## config.mk

```make
export PLATFORM = ihp-sg13g2
export DESIGN_NAME = traffic_light_arbiter
export DESIGN_NICKNAME = d
export VERILOG_FILES = /design/src/rtl/traffic_pkg.sv /design/src/rtl/rr_arbiter.sv /design/src/rtl/traffic_light_arbiter.sv
export SDC_FILE = /design/constraint.sdc
export NUM_CORES = 1
export LEC_CHECK = 0
export BUFFER_PORTS_ARGS = -buffer_cell sg13g2_buf_2
export CORE_MARGIN = 20
export CORE_UTILIZATION = 40
export CTS_CLUSTER_DIAMETER = 30
export DETAILED_ROUTE_END_ITERATION = 12
export PLACE_DENSITY = 0.71
export SLEW_MARGIN = 30
export SYNTH_ARGS = -nofsm -noshare
export SYNTH_HDL_FRONTEND = slang
export SYNTH_SLANG_ARGS = --single-unit
```

## constraint.sdc

```tcl
create_clock -name clk -period 1.2 [get_ports clk]
set_input_delay 0 -clock clk [delete_from_list [all_inputs] [get_ports clk]]
set_output_delay 0 -clock clk [all_outputs]
set_load 0.01 [all_outputs]
```

## src/rtl/traffic_pkg.sv

```systemverilog
// Shared types for the traffic-light arbiter: per-approach light encoding and FSM states.
package traffic_pkg;

    typedef enum logic [1:0] {
        LightRed    = 2'b00,
        LightGreen  = 2'b01,
        LightYellow = 2'b10
    } light_t;

    typedef enum logic [1:0] {
        StIdle,
        StGreen,
        StYellow,
        StClear
    } state_t;

endpackage

```

## src/rtl/rr_arbiter.sv

```systemverilog
// Combinational round-robin pick: first requester strictly after last_i, wrapping N-1 -> 0.
module rr_arbiter #(
    parameter int unsigned N    = 4,
    parameter int unsigned IdxW = 2
) (
    input  logic [N-1:0]    req_i,
    input  logic [IdxW-1:0] last_i,
    output logic            any_req_o,
    output logic [IdxW-1:0] winner_o
);

    logic            found;
    logic [IdxW-1:0] idx;

    always_comb begin
        any_req_o = |req_i;
        winner_o  = '0;
        found     = 1'b0;
        idx       = '0;
        for (int unsigned i = 1; i <= N; i++) begin
            idx = IdxW'((32'(last_i) + i) % N);
            if (!found && req_i[idx]) begin
                found    = 1'b1;
                winner_o = idx;
            end
        end
    end

endmodule

```

## src/rtl/traffic_light_arbiter.sv

```systemverilog
// N-approach traffic-light controller: round-robin green, min/max green timing, then yellow.
// Define ALL_RED_CLEAR_EN to insert an all-red clearance phase between yellow and idle.
module traffic_light_arbiter
    import traffic_pkg::*;
#(
    parameter int unsigned N_APPROACH     = 4,
    parameter int unsigned TIMER_W        = 8,
    parameter int unsigned MIN_GREEN      = 4,
    parameter int unsigned MAX_GREEN      = 16,
    parameter int unsigned YELLOW_CYCLES  = 3,
    parameter int unsigned ALL_RED_CYCLES = 2,
    localparam int unsigned IdxW          = (N_APPROACH > 1) ? $clog2(N_APPROACH) : 1
) (
    input  logic                    clk,
    input  logic                    reset,
    input  logic [N_APPROACH-1:0]   car_detected,
    output logic [2*N_APPROACH-1:0] light_state,
    output logic [IdxW-1:0]         grant_idx,
    output logic                    timer_expired
);

    if (N_APPROACH < 2 || MIN_GREEN < 1 || MAX_GREEN < MIN_GREEN || YELLOW_CYCLES < 1 ||
        ALL_RED_CYCLES < 1) begin : g_param_check
        $error("traffic_light_arbiter: illegal parameter combination");
    end

    state_t                  state_q, state_d;
    logic [TIMER_W-1:0]      cnt_q, cnt_d;
    logic [IdxW-1:0]         grant_q, grant_d;
    logic [IdxW-1:0]         ptr_q, ptr_d;
    logic [2*N_APPROACH-1:0] light_q, light_d;
    logic                    expired_q, expired_d;

    logic                    any_req;
    logic [IdxW-1:0]         winner;
    logic [N_APPROACH-1:0]   grant_mask;
    logic                    others_req;
    logic [TIMER_W-1:0]      cnt_inc;

    rr_arbiter #(
        .N    (N_APPROACH),
        .IdxW (IdxW)
    ) u_rr_arbiter (
        .req_i     (car_detected),
        .last_i    (ptr_q),
        .any_req_o (any_req),
        .winner_o  (winner)
    );

    always_comb begin
        state_d    = state_q;
        cnt_d      = cnt_q;
        grant_d    = grant_q;
        ptr_d      = ptr_q;
        expired_d  = 1'b0;
        light_d    = '0;
        grant_mask = '0;
        grant_mask[grant_q] = 1'b1;
        others_req = |(car_detected & ~grant_mask);
        cnt_inc    = (cnt_q == '1) ? cnt_q : cnt_q + 1'b1;

        unique case (state_q)
            StIdle: begin
                if (any_req) begin
                    state_d = StGreen;
                    grant_d = winner;
                    ptr_d   = winner;
                    cnt_d   = '0;
                end
            end
            StGreen: begin
                if (cnt_q >= TIMER_W'(MIN_GREEN - 1) &&
                    (!car_detected[grant_q] ||
                     (others_req && cnt_q >= TIMER_W'(MAX_GREEN - 1)))) begin
                    state_d   = StYellow;
                    cnt_d     = '0;
                    expired_d = 1'b1;
                end else begin
                    cnt_d = cnt_inc;
                end
            end
            StYellow: begin
                if (cnt_q == TIMER_W'(YELLOW_CYCLES - 1)) begin
`ifdef ALL_RED_CLEAR_EN
                    state_d   = StClear;
`else
                    state_d   = StIdle;
`endif
                    cnt_d     = '0;
                    expired_d = 1'b1;
                end else begin
                    cnt_d = cnt_inc;
                end
            end
`ifdef ALL_RED_CLEAR_EN
            StClear: begin
                if (cnt_q == TIMER_W'(ALL_RED_CYCLES - 1)) begin
                    state_d   = StIdle;
                    cnt_d     = '0;
                    expired_d = 1'b1;
                end else begin
                    cnt_d = cnt_inc;
                end
            end
`endif
            default: state_d = StIdle;
        endcase

        // Lights follow the next state so they change on the same edge as the FSM.
        for (int unsigned i = 0; i < N_APPROACH; i++) begin
            if (IdxW'(i) == grant_d && state_d == StGreen) begin
                light_d[2*i +: 2] = LightGreen;
            end else if (IdxW'(i) == grant_d && state_d == StYellow) begin
                light_d[2*i +: 2] = LightYellow;
            end
        end
    end

    always_ff @(posedge clk or negedge reset) begin
        if (!reset) begin
            state_q   <= StIdle;
            cnt_q     <= '0;
            grant_q   <= '0;
            ptr_q     <= IdxW'(N_APPROACH - 1);
            light_q   <= '0;
            expired_q <= 1'b0;
        end else begin
            state_q   <= state_d;
            cnt_q     <= cnt_d;
            grant_q   <= grant_d;
            ptr_q     <= ptr_d;
            light_q   <= light_d;
            expired_q <= expired_d;
        end
    end

    assign light_state   = light_q;
    assign grant_idx     = grant_q;
    assign timer_expired = expired_q;

endmodule

```

==> reports/metrics.yaml, run 1 <==
power_and_ir_drop:
  power.net_switching_mw: 0.918
  power_density_nw_per_um2: 1090
  logic_gate_share_of_total_power_pct: 38.2
  clock_power_share_pct: 10.7
  power.sequential.fraction_pct: 51.1
  power.share.switching_pct: 30.9
  worst_ir_drop_vdd_uv: 5720
  cell_internal_pwr_mw: 2.06
  leakage_nw: 180
worst_setup_path:
  required_ns: 1.26
  critical_path_cell_count: 7
  worstRegToRegCells: 7
  timing_worst_setup_path_type: "flop to flop"
  r2r_path_end: "cnt_q[5]"
  setup.reg_to_reg.worst_slack_ns: 0.07
  path_max_fanout: 6
  worst_setup_path_endpoint: "cnt_q[5]"
  regToRegStartpoint: "cnt_q[4]"
  worst_setup_path_start_kind: "flop"
  cp_data_arrival_time_ns: 1.19
  worst_setup_path_startpoint: "cnt_q[4]"
  crit_buf_inv: 2
  timing.critical_path.cells: "nor4_2, buf_1, nand3_1, nand2_1, a22oi_1, buf_2, nor3_1"
  critical_path.slowest_cell: "sg13g2_dfrbpq_1"
  critPathCaptureType: "flop"
  path_delay_family: "simple AND/OR/NAND/NOR gates"
  critical_path.max_stage_delay_ns: 0.19
layout:
  final_layout_size_suffix_gt1_share_pct: 16.9
  layout_commonest_cell: "sg13g2_dfrbpq_1"
  multi_input_comb_area_um2: 1150
  final_area_um2: 2720
  fillerInstances: 334
  regArea_um2: 1130
  area_delta_synth_final_pct: 17.6
  antennaDiodeCount: 0
  layout.nets: 196
  final_core_util_pct: 50.0
  layout.cells.most_common_list: "21 x sg13g2_dfrbpq_1, 20 x sg13g2_buf_2, 18 x sg13g2_buf_1, 16 x sg13g2_nor2_1, 13 x sg13g2_a21oi_1"
  layoutNonFillerInstCount: 189
synthesis:
  synth_unique_cells: 23
  syn-cell-area_um2: 2310
  seq_area_frac_synth_pct: 48.7
  yosys_register_bits: 23
  synth.avg_cell_area_um2: 16.0
  postSynthCellCount: 145
  yosysWarningCount: 1
  synthesized_netlist_net_count: 151
die:
  floorplan.initialDensity_pct: 42.5
  die-width_um: 116
  top_level_ports: 17
  die_y_um: 116
  floorplan.rows: 19
  floorplan.die_area_um2: 13500
  floorplan.core_area_um2: 5450
  taps: 0
sta:
  rsz0062_at_grt: "false"
  finalMaxSlewViolations: 0
  worst_pin_slew_ns: 0.223
  timing.final.hold_violations: 0
  timing.slew.headroom_pct: 91.1
  finalSetupViolCount: 0
  fanout_violations: 0
  timing.final.crit_share_pct: 94.4
  layout_min_cycle_time_ns: 1.13
  max_freq_ghz: 0.883
  worst_setup_slack_after_layout_ns: 0.0677
  final.setup_skew_ns: 0.00428
route:
  antenna_left: 0
  dr_wl_metal3_um: 1830
  drtPass1Iterations: 4
  remaining_drc_errors: 0
  finalWirelength_um: 4290
  metal2Wirelength_um: 2410
  detailroute.via_count: 1193
  vias_per_cell: 6.31
  starting_drc_count_in_detailed_routing: 66
  metal4_length_um: 49
  route.detailed.wl_per_inst_um: 22.7
cts:
  ctsRootBufferMaster: "sg13g2_buf_4"
  clk-insertion-delay-late_ns: 0.19
  cts_hold_buffers: 0
  clk_pin_slew_worst_paths_ns: 0.04
  htree_num_levels: 2
  clock-sinks: 23
  tritoncts_clock_tree: "done"
  cts_made_buffers: 5
  cts-root-to-sink-buffers: 2
flow_run:
  max_cap_viol_count: 0
place:
  placedCellCount: 176
  post-place-ws_ns: -0.0178
  dpl.hpwl_um: 3300
  placed_cell_area_um2: 2570
  placement.io_buffers: 16
  gpl.final_weighted_congestion: 0.534
global_routing:
  grt_pass1_wl_um: 6830
  first_global_vias: 1165
  sum_of_overflow_across_all_layers_after_global_routing: 0
  grt_antenna_before_repair: 0
  grt_start_max_net_pins: 9
  grt_usage_pct: 4.45
outcome:
  run_status: "finished clean"
hold_path:
  class_of_the_tightest_hold_or_removal_check: "input pin to async pin"
==> worst reg2reg max path: cells and delay by family (launching register included) <==
| family | cells | stage delay [ns] |
|---|---|---|
| AND/OR/NAND/NOR | 4 | 0.46 |
| buffers and inverters | 2 | 0.25 |
| flip-flops | 1 | 0.19 |
| AO/OA/AOI/OAI | 1 | 0.09 |
==> cell type report <==
type	instances	area share, %
sequential	23	41.5
multi-input combinational	112	42.1
timing repair buffer	38	11.5
inverter	10	2.00
clock buffer	5	2.67
clock inverter	1	0.200
==> metrics by stage <==
stage	hold slack, ns	power (mW)	TNS [ns]
finish	0.0488	2.98	0
global route	0.0432	3.16	0
CTS	0.0490	2.92	0
detailed placement	0.229	2.58	-0.0178
global placement	0.229	2.55	0
floorplan	0.0970	2.20	0
==> flip-flops by register name (all words and copies together) (netlist names) <==
signal and flops:
cnt_q 8, light_state 8, grant_idx 2, ptr_q 2, state_q 2, timer_expired 1
==> cells by family after synthesis <==
group | Yosys count | synth area share [%]
compound gates | 37 | 16.7
flops | 23 | 48.7
buf+inv | 10 | 2.35
mux | 2 | 2.43
simple gates | 73 | 29.8
==> layer usage <==
metal / up-vias / global-route usage, % / share of wire (%)
Metal1: 631 / - / -
Metal2: 546 / 11.3 / 56
Metal3: 16 / 7.01 / 43
Metal4: 0 / 0 / 1.1
Metal5: - / 0 / 0
==> repair_timing <==
action / 4_1_cts / 5_1_grt
endpoints found under the hold margin: 0 / 0
setup buffers: 1 / 6
pin swaps: 1 / 5
resized for setup: 0 / 4
endpoints found under the setup margin: 3 / 15
==> power by group through the flow <==
stage,clock network [mW],logic [mW],registers (mW)
4_1_cts,0.326,1.07,1.52
3_3_place_gp,0,1.03,1.52
5_1_grt,0.356,1.26,1.54
6_report,0.317,1.14,1.52
3_5_place_dp,0,1.05,1.53
2_1_floorplan,0,0.640,1.56
==> synthesized netlist by cell type <==
library cell     instances  area, um2
sg13g2_a21o_1            3       38.1
sg13g2_a21oi_1          13        118
sg13g2_a21oi_2           1       14.5
sg13g2_a221oi_1          4       58.1
sg13g2_a22oi_1           7       75.9
sg13g2_and2_1           11       99.8
sg13g2_and3_1            4       50.8
sg13g2_and4_1            3       43.5
sg13g2_dfrbpq_1         23       1130
sg13g2_inv_1            10       54.4
sg13g2_mux2_1            1       18.1
sg13g2_mux4_1            1       38.1
sg13g2_nand2_1           8       58.1
sg13g2_nand2b_1          6       54.4
sg13g2_nand3_1           4       36.3
sg13g2_nand3b_1          2       25.4
sg13g2_nand4_1           4       43.5
sg13g2_nor2_1           16        116
sg13g2_nor2b_1           4       36.3
sg13g2_nor3_1            6       54.4
sg13g2_nor4_2            2       43.5
sg13g2_o21ai_1           9       81.6
sg13g2_or2_1             3       27.2
==> worst min-delay path by stage <==
| stage | from | to | slack (ns) | cells after the start |
|---|---|---|---|---|
| after floorplan | reset | cnt_q[0] | 0.1 | 0 |
| after detailed placement | light_state[2] | light_state[2] | 0.23 | 1 |
| final | reset | state_q[1] | 0.05 | 1 |
| after global routing | reset | cnt_q[1] | 0.04 | 1 |
| after global placement | light_state[6] | light_state[6] | 0.23 | 1 |
| after CTS | reset | cnt_q[1] | 0.05 | 1 |
No activity file was read; power rests on OpenSTA's default activity.
==> inputs of run 2 (changes only) <==
--- a/config.mk
+++ b/config.mk
@@ -10,8 +10,10 @@
 export CORE_UTILIZATION = 40
 export CTS_CLUSTER_DIAMETER = 30
 export DETAILED_ROUTE_END_ITERATION = 12
+export GPL_ROUTABILITY_DRIVEN = 0
 export PLACE_DENSITY = 0.71
 export SLEW_MARGIN = 30
 export SYNTH_ARGS = -nofsm -noshare
 export SYNTH_HDL_FRONTEND = slang
+export SYNTH_HIERARCHICAL = 1
 export SYNTH_SLANG_ARGS = --single-unit
==> run 2 against run 1 <==
Net effect: die area grew 8.0%; power grew 0.36%; critical path depth grew 3; sequential cell count is the same; worst setup slack lost 0.056 ns; maximum frequency shrank 4.7%; clock-buffer cell count is the same; clock power is essentially flat; cell count grew 24%; wire length grew 11%; sequential power shrank 4%.
==> reports/metrics.yaml, run 2 <==
place:
  placement.io_buffers: 16
  dpl.hpwl_um: 3770
synthesis:
  synth.avg_cell_area_um2: 14.6
  largest_family_of_logic_cells_by_synthesized_area: "simple AND/OR/NAND/NOR gates"
  yosys.area_share.xor_xnor_pct: 0.558
  netlist_top_cells_count: "23 x sg13g2_dfrbpq_1, 20 x sg13g2_nand2_1, 18 x sg13g2_o21ai_1"
  seq_area_frac_synth_pct: 43.3
  synth-compound-area-share_pct: 17.1
  synth_unique_cells: 28
  yosys_register_bits: 23
  synth_largest_type_area_fraction_pct: 43.3
  synth_ff_type: "sg13g2_dfrbpq_1"
  simple_gate_area_share_of_the_yosys_netlist_pct: 30.8
  postSynthCellCount: 178
  syn-cell-area_um2: 2600
  post-synth-top-count-cell: "sg13g2_dfrbpq_1"
  yosysWarningCount: 4
  post_synth_mux_area_share_pct: 2.86
  synthesized_netlist_net_count: 184
  synth_area_leaders: "sg13g2_dfrbpq_1 43%, sg13g2_o21ai_1 6.3%, sg13g2_nand2_1 5.6%"
  synth_top_area_cell: "sg13g2_dfrbpq_1"
sta:
  timing.hold.ws_ns: 0.0198
  timing.final.crit_share_pct: 99.0
  timing.slew.headroom_pct: 90.4
  worst_pin_slew_ns: 0.242
  timing.final.hold_violations: 0
  finalSetupViolCount: 0
  fanout_violations: 0
  rsz0062_at_grt: "true"
  layout_min_cycle_time_ns: 1.19
  final.setup_skew_ns: 0.00933
  max_freq_ghz: 0.842
  finalMaxSlewViolations: 0
hold_path:
  class_of_the_tightest_hold_or_removal_check: "input pin to async pin"
worst_setup_path:
  timing_worst_setup_path_type: "flop to flop"
  critPathCaptureType: "flop"
  worstRegToRegCells: 10
  worst_setup_path_startpoint: "ptr_q[1]"
  required_ns: 1.25
  path_max_fanout: 4
  timing.critical_path.cells: "inv_2, mux2_1, a22oi_1, o21ai_1, inv_1, nand4_1, o21ai_1, buf_1, nand2_1, o21ai_1"
  critical_path.max_stage_delay_ns: 0.18
  critical_path.most_common_cell: "sg13g2_o21ai_1"
  worst_setup_path_start_kind: "flop"
  r2r_path_end: "light_state[5]"
  regToRegStartpoint: "ptr_q[1]"
  cp_data_arrival_time_ns: 1.24
  critical_path.slowest_cell: "sg13g2_dfrbpq_1"
  setup.reg_to_reg.worst_slack_ns: 0.01
route:
  remaining_drc_errors: 0
  vias_per_cell: 6.14
  detailroute.via_count: 1444
  metal2Wirelength_um: 2410
  route.detailed.wl_per_inst_um: 20.3
  drtPass1Iterations: 4
  metal4_length_um: 199
  starting_drc_count_in_detailed_routing: 81
  antenna_left: 0
  dr_wl_metal3_um: 2170
  finalWirelength_um: 4780
die:
  top_level_ports: 17
  floorplan.die_area_um2: 14600
  floorplan.rows: 20
  floorplan.core_area_um2: 6060
  die-width_um: 121
  taps: 0
  floorplan.initialDensity_pct: 42.9
  die_y_um: 121
global_routing:
  first_global_vias: 1424
  grt_usage_pct: 4.59
  grt_antenna_before_repair: 0
  grt_pass1_wl_um: 7690
  sum_of_overflow_across_all_layers_after_global_routing: 0
  grt_start_max_net_pins: 9
layout:
  antennaDiodeCount: 0
  layout.cells.most_common_list: "40 x sg13g2_buf_1, 22 x sg13g2_dfrbpq_1, 20 x sg13g2_nand2_1, 18 x sg13g2_o21ai_1, 18 x sg13g2_buf_2"
  final_core_util_pct: 50.9
  layout.nets: 242
  layout_commonest_cell: "sg13g2_buf_1"
  final_layout_size_suffix_gt1_share_pct: 12.8
  area_delta_synth_final_pct: 18.6
cts:
  tritoncts_clock_tree: "done"
  ctsRootBufferMaster: "sg13g2_buf_4"
  htree_num_levels: 2
  clock-sinks: 23
  cts_made_buffers: 5
  clk_pin_slew_worst_paths_ns: 0.04
  clk-insertion-delay-late_ns: 0.19
  cts-root-to-sink-buffers: 2
power_and_ir_drop:
  power_density_nw_per_um2: 969
  worst_ir_drop_vdd_uv: 10000
  leakage_nw: 198
outcome:
  run_status: "finished clean"
flow_run:
  max_cap_viol_count: 0
## run 2: cell types whose count changed after synthesis, moves of 3 or more
cell	previous run	this run
sg13g2_nor4_1	0	6
sg13g2_buf_2	0	3
sg13g2_o21ai_1	9	18
sg13g2_nor2_1	16	11
sg13g2_nand3_1	4	10
sg13g2_nand2_1	8	20
sg13g2_or4_1	0	3
sg13g2_buf_1	0	3
sg13g2_and2_1	11	7
## run 2: worst max path at each step
stage | endpoint | slack [ns] | cells after the start
6_report | light_state[5] | 0.01 | 10
5_1_grt | light_state[3] | -0.10 | 10
4_1_cts | light_state[3] | 0.02 | 9
3_5_place_dp | light_state[3] | -0.03 | 9
3_3_place_gp | light_state[3] | 0.003 | 9
2_1_floorplan | light_state[0] | 0.06 | 6
## run 2: power breakdown
| group | internal, mW | switching (mW) |
|---|---|---|
| clock | 0.156 | 0.164 |
| sequential | 1.37 | 0.0840 |
| combinational | 0.523 | 0.688 |
| total | 2.05 | 0.936 |
## run 2: routing by layer
metal,vias up,track usage [%],part of all wire [%]
Metal2,640,11.0,50
Metal3,37,7.76,45
Metal1,767,-,-
Metal4,0,0,4.2
Metal5,-,0,0
## run 2: logic make-up (layout without fill, tap and decap cells)
kind of cell / Yosys count / in the layout
AND/OR/NAND/NOR: 88 / 88
AO/OA/AOI/OAI: 44 / 44
flip-flops: 23 / 23
buffers and inverters: 19 / 76
multiplexers: 3 / 3
XOR/XNOR: 1 / 1
## run 2: final cells by class
| cell class | instances | area, um2 |
|---|---|---|
| sequential | 23 | 1130 |
| fill | 364 | 2980 |
| clock buffer | 5 | 72.6 |
| clock inverter | 1 | 5.44 |
| timing repair buffer | 58 | 454 |
| multi-input combinational | 136 | 1360 |
| inverter | 12 | 67.1 |
## run 2: metrics by stage
step | total power, mW | TNS [ns] | instance area, um2 | worst slack (ns) | std cells
after floorplan | 2.25 | 0 | 2600 | 0.0638 | 178
after global placement | 2.61 | 0 | 2940 | 0.00341 | 223
after detailed placement | 2.62 | -0.0706 | 2940 | -0.0250 | 223
after CTS | 2.95 | 0 | 3030 | 0.0171 | 231
after global routing | 3.16 | -0.354 | 3080 | -0.102 | 235
final | 2.99 | 0 | 3080 | 0.0117 | 235
## run 2: timing repair
action	4_1_cts	5_1_grt
hold buffers	0	0
resized for setup	1	5
setup buffers	2	4
pin swaps	2	3
setup endpoints to repair	4	13
## run 2: critical path, delay by kind of cell, from the launching register on
family	cells	cell delay [ns]
flip-flops	1	0.18
buffers and inverters	3	0.22
AO/OA/AOI/OAI	4	0.32
multiplexers	1	0.16
AND/OR/NAND/NOR	2	0.20
==> inputs of run 3 (changes only) <==
--- a/config.mk
+++ b/config.mk
@@ -12,6 +12,7 @@
 export DETAILED_ROUTE_END_ITERATION = 12
 export GPL_ROUTABILITY_DRIVEN = 0
 export PLACE_DENSITY = 0.71
+export RECOVER_POWER = 100
 export SLEW_MARGIN = 30
 export SYNTH_ARGS = -nofsm -noshare
 export SYNTH_HDL_FRONTEND = slang
==> run 3 against run 2 <==
Net effect: maximum frequency decreased by 0.31%; first-iteration DRC count decreased by 6.2%; cell count unchanged; critical endpoint is now light_state[3]; power decreased by 0.98%; worst hold slack improved by 0.050 ns; die area unchanged; register-to-register slack about the same; via count increased by 0.35%; global-route usage unchanged; clock power about the same.
==> reports/metrics.yaml, run 3 (synthesized netlist as in run 2, its figures left out) <==
cts:
  clock-sinks: 23
  cts_hold_buffers: 0
  htree_num_levels: 2
  ctsRootBufferMaster: "sg13g2_buf_4"
  tritoncts_clock_tree: "done"
  clk_pin_slew_worst_paths_ns: 0.04
  cts_made_buffers: 5
  clk-insertion-delay-late_ns: 0.19
  cts-root-to-sink-buffers: 2
worst_setup_path:
  critical_path.slowest_cell: "sg13g2_dfrbpq_1"
  path_max_fanout: 4
  critPathCaptureType: "flop"
  regToRegStartpoint: "ptr_q[1]"
  cp_data_arrival_time_ns: 1.25
  timing_worst_setup_path_type: "flop to flop"
  setup.reg_to_reg.worst_slack_ns: 0.008
  r2r_path_end: "light_state[3]"
  timing.critical_path.cells: "inv_2, buf_1, nand2_1, a21oi_1, o21ai_1, buf_1, nand4_1, o21ai_1, nand2_1, o21ai_1"
  worstRegToRegCells: 10
  required_ns: 1.26
  critical_path.most_common_cell: "sg13g2_o21ai_1"
  worst_setup_path_startpoint: "ptr_q[1]"
  worst_setup_path_start_kind: "flop"
  critical_path.max_stage_delay_ns: 0.18
  worst_setup_path_endpoint: "light_state[3]"
die:
  taps: 0
  die-width_um: 121
  die_y_um: 121
  floorplan.core_area_um2: 6060
  floorplan.die_area_um2: 14600
  top_level_ports: 17
  floorplan.rows: 20
  floorplan.initialDensity_pct: 42.9
global_routing:
  grt_start_max_net_pins: 9
  sum_of_overflow_across_all_layers_after_global_routing: 0
  grt_pass1_wl_um: 7690
  grt_usage_pct: 4.59
  first_global_vias: 1424
  grt_antenna_before_repair: 0
route:
  finalWirelength_um: 4760
  remaining_drc_errors: 0
  drtPass1Iterations: 4
  starting_drc_count_in_detailed_routing: 76
  dr_wl_metal3_um: 2160
  route.detailed.wl_per_inst_um: 20.3
  vias_per_cell: 6.17
  metal4_length_um: 204
  detailroute.via_count: 1449
  antenna_left: 0
  metal2Wirelength_um: 2400
layout:
  layout.nets: 242
  area_delta_synth_final_pct: 17.5
  layout_commonest_cell: "sg13g2_buf_1"
  final_layout_size_suffix_gt1_share_pct: 7.23
  layout.cells.most_common_list: "52 x sg13g2_buf_1, 22 x sg13g2_dfrbpq_1, 20 x sg13g2_nand2_1, 18 x sg13g2_o21ai_1, 12 x sg13g2_inv_1"
  antennaDiodeCount: 0
  fillerInstances: 369
  final_area_um2: 3060
  final_core_util_pct: 50.4
sta:
  timing.slew.headroom_pct: 90.3
  worst_pin_slew_ns: 0.243
  finalSetupViolCount: 0
  setup_tns_ns: 0
  timing.final.hold_violations: 0
  layout_min_cycle_time_ns: 1.19
  timing.final.crit_share_pct: 99.3
  worst_setup_slack_after_layout_ns: 0.00802
  final.setup_skew_ns: 0.00920
  finalMaxSlewViolations: 0
  fanout_violations: 0
  max_freq_ghz: 0.839
  rsz0062_at_grt: "true"
power_and_ir_drop:
  clock_power_share_pct: 10.8
  power.net_switching_mw: 0.931
  power_density_nw_per_um2: 968
  leakage_nw: 198
  logic_gate_share_of_total_power_pct: 40.0
  power_mw: 2.96
  cell_internal_pwr_mw: 2.03
  power.share.switching_pct: 31.5
  power.sequential.fraction_pct: 49.1
  worst_ir_drop_vdd_uv: 10000
place:
  post-place-ws_ns: -0.0250
  placement.io_buffers: 16
  placed_cell_area_um2: 2940
  dpl.hpwl_um: 3770
flow_run:
  max_cap_viol_count: 0
outcome:
  run_status: "finished clean"
hold_path:
  class_of_the_tightest_hold_or_removal_check: "input pin to async pin"
## run 3: changes by cell type in the layout (fill, tap and decap cells not counted)
cell and delta:
sg13g2_buf_1 +12, sg13g2_buf_2 -12, sg13g2_a21oi_1 +1, sg13g2_a21oi_2 -1
## run 3: cell type report
type	count	area, um2	share of cell area [%]
multi-input cells	136	1350	44.2
flip-flops and latches	23	1130	36.9
repair buffers	58	432	14.1
clock buffers	5	72.6	2.38
inverters	12	67.1	2.20
clock inverters	1	5.44	0.178
## run 3: worst min path at each step
stage	depth (start not counted)	slack, ns	end	start
4_1_cts	1	0.02	light_state[3]	reset
3_3_place_gp	1	0.21	state_q[0]	reset
2_1_floorplan	0	0.1	cnt_q[0]	reset
3_5_place_dp	1	0.21	state_q[0]	reset
6_report	1	0.07	light_state[3]	reset
5_1_grt	1	0.07	light_state[3]	reset
## run 3: worst max-delay path, delay by kind of cell, from the launching register on
| kind | cells | cell delay (ns) |
|---|---|---|
| flops | 1 | 0.18 |
| simple gates | 3 | 0.28 |
| buf+inv | 3 | 0.23 |
| compound gates | 4 | 0.37 |
## run 3: metal layers
layer / track usage [%] / vias to the layer above / share of wire [%]
Metal5: 0 / - / 0
Metal3: 7.76 / 40 / 45
Metal1: - / 767 / -
Metal4: 0 / 0 / 4.3
Metal2: 11.0 / 642 / 50
## run 3: repair_timing
item	4_1_cts	5_1_grt
pin swaps	2	3
setup endpoints to repair	4	13
setup buffers	2	4
resized for setup	1	5
## run 3: power by group through the flow
stage / clock network (mW) / registers (mW) / logic, mW
CTS: 0.334 / 1.45 / 1.17
global route: 0.356 / 1.47 / 1.31
global placement: 0 / 1.46 / 1.15
detailed placement: 0 / 1.47 / 1.15
finish: 0.320 / 1.45 / 1.18
floorplan: 0 / 1.48 / 0.777
## run 3: per-stage QoR
stage / instances / hold slack (ns)
2_1_floorplan: 178 / 0.0970
3_3_place_gp: 223 / 0.209
3_5_place_dp: 223 / 0.210
4_1_cts: 231 / 0.0161
5_1_grt: 235 / 0.0659
6_report: 235 / 0.0696
